File: src/rtl/bus_source_arbiter.sv
// rtl/bus_source_arbiter.sv - round-robin 8-source bus arbiter with per-grant hold limit
module bus_source_arbiter #(
  parameter int MAX_HOLD = 4
) (
  input  logic       Clk,
  input  logic       Reset,
  input  logic [7:0] Req,
  output logic [7:0] Gnt,
  output logic [2:0] Sel,
  output logic       BusValid,
  output logic       Preempt
);

  localparam int CNT_W = $clog2(MAX_HOLD + 1);
  localparam logic [CNT_W-1:0] HOLD_MAX = CNT_W'(MAX_HOLD);
  localparam logic [CNT_W-1:0] HOLD_ONE = CNT_W'(1);

  typedef enum logic {IDLE, BUSY} state_t;

  state_t           state_q, state_d;
  logic [7:0]       gnt_q, gnt_d;
  logic [2:0]       sel_q, sel_d;
  logic             bus_valid_q, bus_valid_d;
  logic             preempt_q, preempt_d;
  logic [2:0]       ptr_q, ptr_d;
  logic [CNT_W-1:0] hold_cnt_q, hold_cnt_d;

  logic [7:0] owner_oh;
  logic [7:0] others;
  logic [2:0] win_any;
  logic [2:0] win_oth;

  // First requester at or after the rotating pointer, wrapping mod 8
  function automatic logic [2:0] pick(input logic [7:0] r, input logic [2:0] p);
    logic [2:0] idx;
    logic       found;
    pick  = p;
    found = 1'b0;
    for (int k = 0; k < 8; k++) begin
      idx = p + 3'(k);
      if (!found && r[idx]) begin
        pick  = idx;
        found = 1'b1;
      end
    end
  endfunction

  // Candidate winners: any requester, and any requester other than the current owner
  always_comb begin
    owner_oh = 8'b1 << sel_q;
    others   = Req & ~owner_oh;
    win_any  = pick(Req, ptr_q);
    win_oth  = pick(others, ptr_q);
  end

  // Next-state and registered-output computation
  always_comb begin
    state_d     = state_q;
    gnt_d       = gnt_q;
    sel_d       = sel_q;
    bus_valid_d = bus_valid_q;
    preempt_d   = 1'b0;
    ptr_d       = ptr_q;
    hold_cnt_d  = hold_cnt_q;
    case (state_q)
      IDLE: begin
        if (Req != 8'h00) begin
          state_d     = BUSY;
          gnt_d       = 8'b1 << win_any;
          sel_d       = win_any;
          bus_valid_d = 1'b1;
          ptr_d       = win_any + 3'd1;
          hold_cnt_d  = HOLD_ONE;
        end
      end
      BUSY: begin
        if (Req[sel_q] && hold_cnt_q < HOLD_MAX) begin
          hold_cnt_d = hold_cnt_q + HOLD_ONE;
        end else if (!Req[sel_q]) begin
          // Owner released; hand straight over without a dead cycle if anyone waits
          if (Req != 8'h00) begin
            gnt_d      = 8'b1 << win_any;
            sel_d      = win_any;
            ptr_d      = win_any + 3'd1;
            hold_cnt_d = HOLD_ONE;
          end else begin
            state_d     = IDLE;
            gnt_d       = 8'h00;
            sel_d       = 3'd0;
            bus_valid_d = 1'b0;
            hold_cnt_d  = '0;
          end
        end else if (others != 8'h00) begin
          // Hold limit reached with contention: forced handover, owner excluded
          gnt_d      = 8'b1 << win_oth;
          sel_d      = win_oth;
          ptr_d      = win_oth + 3'd1;
          hold_cnt_d = HOLD_ONE;
          preempt_d  = 1'b1;
        end else begin
          // Hold limit reached but uncontended: owner keeps the bus, window restarts
          hold_cnt_d = HOLD_ONE;
        end
      end
      default: begin
        state_d = IDLE;
      end
    endcase
  end

  // State and output registers, synchronous reset dominates
  always_ff @(posedge Clk) begin
    if (Reset) begin
      state_q     <= IDLE;
      gnt_q       <= 8'h00;
      sel_q       <= 3'd0;
      bus_valid_q <= 1'b0;
      preempt_q   <= 1'b0;
      ptr_q       <= 3'd0;
      hold_cnt_q  <= '0;
    end else begin
      state_q     <= state_d;
      gnt_q       <= gnt_d;
      sel_q       <= sel_d;
      bus_valid_q <= bus_valid_d;
      preempt_q   <= preempt_d;
      ptr_q       <= ptr_d;
      hold_cnt_q  <= hold_cnt_d;
    end
  end

  assign Gnt      = gnt_q;
  assign Sel      = sel_q;
  assign BusValid = bus_valid_q;
  assign Preempt  = preempt_q;

endmodule

File: config.mk
export PLATFORM = asap7
export DESIGN_NAME = bus_source_arbiter
export DESIGN_NICKNAME = d
export VERILOG_FILES = /design/src/rtl/bus_source_arbiter.sv
export SDC_FILE = /design/constraint.sdc
export NUM_CORES = 1
export LEC_CHECK = 0
export ABC_AREA = 1
export BUFFER_PORTS_ARGS = -buffer_cell BUFx2_ASAP7_75t_R
export CAP_MARGIN = 25
export CORE_ASPECT_RATIO = 0.5
export CORE_UTILIZATION = 41
export CORNER = WC
export DETAILED_ROUTE_END_ITERATION = 8
export SKIP_LAST_GASP = 1
export SLEW_MARGIN = 20
export SYNTH_ARGS = -nofsm -noshare
export SYNTH_HDL_FRONTEND = slang
export SYNTH_SLANG_ARGS = --single-unit
File: constraint.sdc
# times in ps, capacitances in fF
create_clock -name Clk -period 1210 [get_ports Clk]
set_input_delay 302.5 -clock Clk [delete_from_list [all_inputs] [get_ports Clk]]
set_output_delay 302.5 -clock Clk [all_outputs]
set_load 1 [all_outputs]
==> flow_summary.toml, run 1 <==
[synthesis]
avgSynthCellArea_um2 = 0.107
ys_ff_latch = 20
ys_types = 40
synth_top_area_cell = "AOI21x1"
synth_top_cell_area_share = 0.133
synth.most_common_cell = "AOI21x1"
ys_seq_area_frac = 0.102
yosys_warnings = 1
synthTopCellsByArea = "AOI21x1 13%, OAI21x1 12%, DFFHQNx1 10%"
synth_area_um2 = 57.1
synthArstFlopShare = 0
syn_inst = 531
syn_nets = 541
synth_commonest_cells = "65 x AOI21x1, 64 x NAND2x1, 60 x INVx1, 60 x OAI21x1, 58 x NOR2x1"
synth_flop_cell = "DFFHQNx1"

[route]
drt_iter0_drc = 92
drc_errors = 0
ant_nets = 0
first_pass_iters = 4
vias = 4337
wl_per_cell_um = 2.06
vias_per_cell = 7.38
wl_um = 1210

[die]
initial_core_util = 0.424
row_count = 30
ios = 23
dieHeight_um = 10.3
die_w_um = 18.7
fp.dieArea_um2 = 193
core_um2 = 135

[clock_tree]
clock_tree.buffer_depth = 2
cts.clk_slew.worst_paths_ps = 37
ctsHoldBuffers = 0
cts-root-buf = "BUFx4"
cts.htree.levels = 1
numCtsBuffers = 3
post_cts.repair.setup_buffers = 0
clkSinkCount = 20
cts_resized = 0
insertion_delay_ps = 76
cts_tree = "built"

[finish]
synthToLayoutAreaGrowth_pct = 0.741
final_util = 0.427
final_area_um2 = 57.5
diodes = 0
regArea_um2 = 5.86
drive_above_1_share = 0.233
fill_cells = 718
nNetsFinal = 539
multi_input_area_um2 = 44.4

[timing]
slew_headroom = 0.258
fin_skew_ps = 4.94
fmax_mhz = 1040
setup_ws_ps = 253
rsz0062_at_grt = "false"
tns_ps = 0
min_period_ps = 957
finalCritPeriodShare = 0.791
final_max_slew_viol_count = 0
setup_violations = 0
final-hold-violation-count = 0
worst_pin_slew_ps = 237

[place]
placed_cell_area_um2 = 57.1
gp_congestion = 0.604
io_buffers = 22
preCtsSetupSlack_ps = 237
post-dp-hpwl_um = 984

[grt]
grt_pass1_vias = 3828
grt_usage = 0.0773
grt_pass1_wl_um = 1950
grt-ovfl-total = 0
grt_max_degree = 32

[setup_path]
end_kind = "flop"
worstPathMaxFanout = 31
regToRegStartpoint = "ptr_q[0]"
required_ps = 1270
path_class = "reg2reg"
crit_start = "ptr_q[0]"
crit_arrival_ps = 1017
startpoint_type = "flop"

[min_path]
holdCritPathClass = "reg2reg"
min_from = "Gnt[7]"

[flow_run]
max_cap_violations = 0

[outcome]
status = "finished clean"
==> through the flow <==
stage	hold slack [ps]	cells
floorplan	95.2	531
global placement	98.9	584
detailed placement	98.3	584
CTS	99.0	588
global route	104	588
finish	98.1	588
==> routing by layer <==
| layer | wire [µm] | global-route usage | up-vias |
|---|---|---|---|
| M3 | 546 | 0.144 | 248 |
| M1 | - | - | 1746 |
| M6 | 0 | 0 | 0 |
| M5 | 11 | 0.00707 | 0 |
| M2 | 546 | 0.210 | 2325 |
| M4 | 108 | 0.0117 | 18 |
| M7 | 0 | 0 | - |
==> logic make-up after synthesis <==
kind of cell    Yosys count  synth area share
simple gates            201             0.364
xor+xnor                  8            0.0225
compound gates          201             0.391
buf+inv                 101             0.120
flops                    20             0.102
==> flip-flops by register name (all words and copies together) (netlist names) <==
register	count
ptr_q	3
Preempt	1
Gnt	8
Sel	3
state_q	1
BusValid	1
hold_cnt_q	3
==> critical path, cell delays in order (launching register included) <==
cell      delay, ps
DFFHQNx2        182
INVx3           140
NOR2x1           66
NOR2x1           37
NAND2x1          25
AOI21x1          40
NOR2x2           40
NOR2x2           22
NAND2x1          17
NAND2x1          30
INVx1            20
NAND2x1          19
NAND2x1          25
NAND2x1          25
NAND2x1          18
AOI21x1          55
NAND2x2          35
XOR2x2           50
OAI21x1          21
OAI21x1          23
AOI21x1          19
==> path summary, 6_finish.rpt <==
check	end	slack, ps	cells after the start
worst max-delay path	ptr_q[2]	253	20
worst min register to register	Gnt[7]	98	2
worst min-delay path	Gnt[7]	98	2
worst max register to register	ptr_q[2]	253	20
==> layout make-up <==
class | count | area share
clock buffers | 3 | 0.00533
flip-flops and latches | 20 | 0.102
repair buffers | 24 | 0.0307
well taps | 60 | 0.0304
inverters | 70 | 0.0578
multi-input cells | 410 | 0.773
clock inverters | 1 | 0.00127
==> cells in the final DEF, fill, tap and decap left out, types with 6 or more instances in the layout <==
master    instances
AND2x2           23
AND3x1           10
AO21x1           33
AOI21x1          65
BUFx2            23
DFFHQNx1         18
INVx1            60
NAND2x1          64
NAND2x2           6
NAND3x1          12
NOR2x1           58
NOR3x1           11
OA21x2           29
OAI21x1          60
XOR2x2            6
Power of run 1 is not shown: default switching activity piles up to over one toggle a cycle in this logic, so the estimate is an artifact.
==> run 2: changes to the inputs <==
==> constraint.sdc (replaced) <==
# times in ps, capacitances in fF
create_clock -name Clk -period 860 [get_ports Clk]
set_input_delay 215 -clock Clk [delete_from_list [all_inputs] [get_ports Clk]]
set_output_delay 215 -clock Clk [all_outputs]
set_load 1 [all_outputs]
==> run 2 against run 1 <==
  * Non-clock buffer count rose by 20
  * Critical path depth fell by 1
  * Design area rose by 2.9%
  * Via count rose by 1.8%
  * Sequential share of layout area fell by 0.29 points
  * Clock skew fell by 0.17 ps
  * First-iteration DRC count fell by 29%
  * Clock-buffer cell count did not move
  * Worst setup slack got worse by 200 ps
  * Highest routed layer unchanged
==> flow_summary.toml, run 2 (synthesis results as in run 1) <==
[finish]
final_util = 0.439
drive_above_1_share = 0.261
nNetsFinal = 559
final_area_um2 = 59.2
largest_register_ffs = 8
synthToLayoutAreaGrowth_pct = 3.65
diodes = 0
final_common_cell = "AOI21x1"
fill_cells = 725
final_cell_mix = "65 x AOI21x1, 64 x NAND2x1, 60 x INVx1, 60 x OAI21x1, 58 x NOR2x1"

[outcome]
status = "finished clean"

[setup_path]
startpoint_type = "flop"
path_cells = "BUFx6f > BUFx6f > NOR2x1 > AO21x2 > INVx3 > OR2x2 > NAND2x2 > INVx3 > NAND2x2 > NOR2x1 > AOI21x1 > NAND2x1 > NAND2x1 > AOI21x1 > NAND2x2 > XOR2x2 > OAI21x1 > OAI21x1 > AOI21x1"
crit_arrival_ps = 863
end_kind = "flop"
crit_start = "ptr_q[0]"
path_class = "reg2reg"
worstPathMaxFanout = 17
crit_slowest_cell = "DFFHQNx2"
required_ps = 915
regToRegStartpoint = "ptr_q[0]"
critPathMaxStageDelay_ps = 138

[clock_tree]
cts.htree.levels = 1
clock_tree.buffer_depth = 2
post_cts.repair.setup_buffers = 0
insertion_delay_ps = 76
cts-root-buf = "BUFx4"
cts_resized = 0
clkSinkCount = 20
cts.clk_slew.worst_paths_ps = 36
numCtsBuffers = 3
ctsHoldBuffers = 0
cts_tree = "built"

[place]
io_buffers = 22
gp_congestion = 0.599
placed_cell_area_um2 = 58.8
post-dp-hpwl_um = 1020

[timing]
setup_violations = 0
final-hold-violation-count = 0
fin_skew_ps = 4.77
slew_headroom = 0.478
tns_ps = 0
hold_slack_ps = 98.3
finalCritPeriodShare = 0.940
rsz0062_at_grt = "false"
worst_pin_slew_ps = 167
min_period_ps = 809
fmax_mhz = 1240
final_max_slew_viol_count = 0

[die]
die_w_um = 18.7
initial_core_util = 0.424
row_count = 30
ios = 23
fp.dieArea_um2 = 193
dieHeight_um = 10.3
core_um2 = 135

[route]
vias = 4414
wl_um = 1220
drc_errors = 0
vias_per_cell = 7.26
wl_per_cell_um = 2.01
drt_iter0_drc = 65
first_pass_iters = 3
ant_nets = 0

[grt]
grt_pass1_vias = 4048
grt_max_degree = 27
grt_usage = 0.0774
grt_pass1_wl_um = 1970
grt-ovfl-total = 0

[min_path]
holdCritPathClass = "reg2reg"
min_from = "Gnt[6]"

[flow_run]
max_cap_violations = 0
==> run 2: path summary, 6_finish.rpt <==
| path | cells past startpoint | slack (ps) | endpoint |
|---|---|---|---|
| setup / recovery | 19 | 51 | ptr_q[2] |
| hold / removal | 2 | 98 | Gnt[6] |
| setup reg to reg | 19 | 51 | ptr_q[2] |
| hold reg to reg | 2 | 98 | Gnt[6] |
==> run 2: critical path: cells and delay by family, from the launching register on <==
| kind | cells | cell delay, ps |
|---|---|---|
| and+or+nand+nor | 8 | 242 |
| buffers and inverters | 4 | 166 |
| DFF | 1 | 138 |
| xor gates and xnor gates | 1 | 49 |
| AOI/OAI and AO/OA | 6 | 174 |
==> run 2: cell type report <==
class	instances	area [µm²]	area share
inverters	70	3.32	0.0562
clock inverters	1	0.0729	0.00123
well taps	60	1.75	0.0296
flip-flops and latches	20	5.86	0.0991
multi-input cells	410	44.4	0.751
repair buffers	44	3.43	0.0579
clock buffers	3	0.306	0.00518
==> run 2: layer usage <==
metal  global-route usage  up-vias  routed length (µm)
M7                      0        -                   0
M6                      0        0                   0
M5                0.00621        0                   8
M4                 0.0115       12                  93
M3                  0.155      186                 590
M2                  0.198     2430                 529
M1                      -     1786                   -
==> run 2: per-stage QoR <==
stage	std cells	setup slack, ps
finish	608	51.2
global route	608	23.3
CTS	608	60.6
detailed placement	604	6.14
global placement	604	8.21
floorplan	531	62.8
Power of run 2 is left out for the same reason.
==> run 3: changes to the inputs <==
--- a/config.mk
+++ b/config.mk
@@ -12,6 +12,7 @@
 export CORE_UTILIZATION = 41
 export CORNER = WC
 export DETAILED_ROUTE_END_ITERATION = 8
+export GPL_TIMING_DRIVEN = 0
 export SKIP_LAST_GASP = 1
 export SLEW_MARGIN = 20
 export SYNTH_ARGS = -nofsm -noshare
==> run 3 against run 2 <==
  * Fmax grew 2.5%
  * Cell count grew 0.16%
  * First-iteration DRC count grew 20%
  * Design area grew 1.8%
  * Sequential share of layout area shrank 0.22 points
  * Worst setup slack gained 20 ps
  * Core utilization grew 0.79 points
  * Register-to-register slack gained 43 ps
  * Critical path type is now in2reg
  * Critical endpoint unchanged
==> flow_summary.toml, run 3 (synthesis results as in run 1) <==
[clock_tree]
insertion_delay_ps = 77
post_cts.repair.setup_buffers = 0
cts.clk_slew.worst_paths_ps = 37
clkSinkCount = 20
cts_resized = 0
cts-root-buf = "BUFx4"
cts_tree = "built"
ctsHoldBuffers = 0
cts.htree.levels = 1
numCtsBuffers = 3
clock_tree.buffer_depth = 2

[setup_path]
worstPathMaxFanout = 8
path_cells = "BUFx2 > INVx1 > NOR2x1 > OAI21x1 > AND2x2 > OAI21x1 > NOR3x2 > NAND3x2 > NOR3x1 > NOR2x1 > NAND2x1 > AOI21x1 > NAND2x2 > XOR2x2 > OAI21x1 > OAI21x1 > AOI21x1"
required_ps = 915
worst_r2r_path_depth = 18
crit_arrival_ps = 845
crit_family = "simple AND/OR/NAND/NOR gates"
path_class = "in2reg"
end_kind = "flop"
cp_common_cell = "OAI21x1"
critPathMaxStageDelay_ps = 62
worstSetupPathDepth = 17
crit_slowest_cell = "NOR3x2"
cp_num_buf_inv = 2
startpoint_type = "primary input"

[route]
first_pass_iters = 3
drc_errors = 0
vias_per_cell = 7.20
vias = 4385
drt_iter0_drc = 78
wl_um = 1240
wl_per_cell_um = 2.04
ant_nets = 0

[timing]
rsz0062_at_grt = "false"
setup_violations = 0
finalCritPeriodShare = 0.918
worst_pin_slew_ps = 174
fin_skew_ps = 4.80
fmax_mhz = 1270
setup_ws_ps = 70.9
final_max_slew_viol_count = 0
final-hold-violation-count = 0
slew_headroom = 0.457
min_period_ps = 789

[place]
io_buffers = 14
post-dp-hpwl_um = 1010
preCtsSetupSlack_ps = -14.2
placed_cells = 605
gp_congestion = 0.582
placed_cell_area_um2 = 59.8

[die]
initial_core_util = 0.424
ios = 23
fp.dieArea_um2 = 193
dieHeight_um = 10.3
core_um2 = 135
die_w_um = 18.7
row_count = 30

[grt]
grt_pass1_wl_um = 1980
grt_max_degree = 13
grt_usage = 0.0785
grt_pass1_vias = 3980
grt-ovfl-total = 0

[finish]
drive_above_1_share = 0.259
final_cells = 609
final_area_um2 = 60.2
final_util = 0.447
diodes = 0
final_common_cell = "AOI21x1"
final_cell_mix = "65 x AOI21x1, 64 x NAND2x1, 60 x INVx1, 60 x OAI21x1, 58 x NOR2x1"
largest_register_ffs = 8
fill_cells = 781
synthToLayoutAreaGrowth_pct = 5.52
nNetsFinal = 560

[min_path]
holdCritPathClass = "reg2reg"
min_path_cells = 2

[outcome]
status = "finished clean"

[flow_run]
max_cap_violations = 0
-- run 3: cell types whose count changed in the layout (fill, tap and decap cells not counted) --
cell and delta:
BUFx2 -12, BUFx12f +3, BUFx4 +1, BUFx3 +4
DFFHQNx1 +2, DFFHQNx2 -2, BUFx6f +5
-- run 3: metrics by stage --
| stage | hold WS [ps] | setup TNS, ps |
|---|---|---|
| after floorplan | 95.2 | 0 |
| after global placement | 98.7 | -16.2 |
| after detailed placement | 98.2 | -27.0 |
| after CTS | 98.8 | 0 |
| after global routing | 102 | 0 |
| final | 98.0 | 0 |
-- run 3: path summary, 6_finish.rpt --
kind / from / to / slack [ps]
hold / removal: Gnt[7] / Gnt[7] / 98
setup reg to reg: ptr_q[1] / ptr_q[2] / 94
hold reg to reg: Gnt[7] / Gnt[7] / 98
setup / recovery: Req[1] / ptr_q[2] / 71
-- run 3: metal layers --
metal	track usage	routed length (µm)	up-vias
M7	0	0	-
M6	0	0	0
M5	0.00857	11	0
M4	0.00820	80	13
M3	0.155	593	153
M2	0.206	555	2431
M1	-	-	1788
-- run 3: layout make-up --
| class | count | area (µm²) | share of cell area |
|---|---|---|---|
| inverters | 70 | 3.32 | 0.0552 |
| repair buffers | 14 | 1.02 | 0.0169 |
| clock inverters | 1 | 0.0729 | 0.00121 |
| flip-flops and latches | 20 | 5.83 | 0.0969 |
| well taps | 60 | 1.75 | 0.0291 |
| multi-input cells | 410 | 44.4 | 0.738 |
| plain buffers | 31 | 3.50 | 0.0581 |
| clock buffers | 3 | 0.306 | 0.00508 |
-- run 3: worst register-to-register path, stage delays in order, from the launching register on --
cell and delay [ps]:
DFFHQNx1 111, XNOR2x2 100, INVx5 36, AO21x2 45
INVx3 26, OR2x2 46, NAND2x2 37, INVx3 30
NAND2x2 31, NOR2x1 25, AOI21x1 22, NAND2x1 18
NAND2x1 22, AOI21x1 44, NAND2x2 43, XOR2x2 49
OAI21x1 23, OAI21x1 23, AOI21x1 19
Power of run 3 is left out for the same reason.
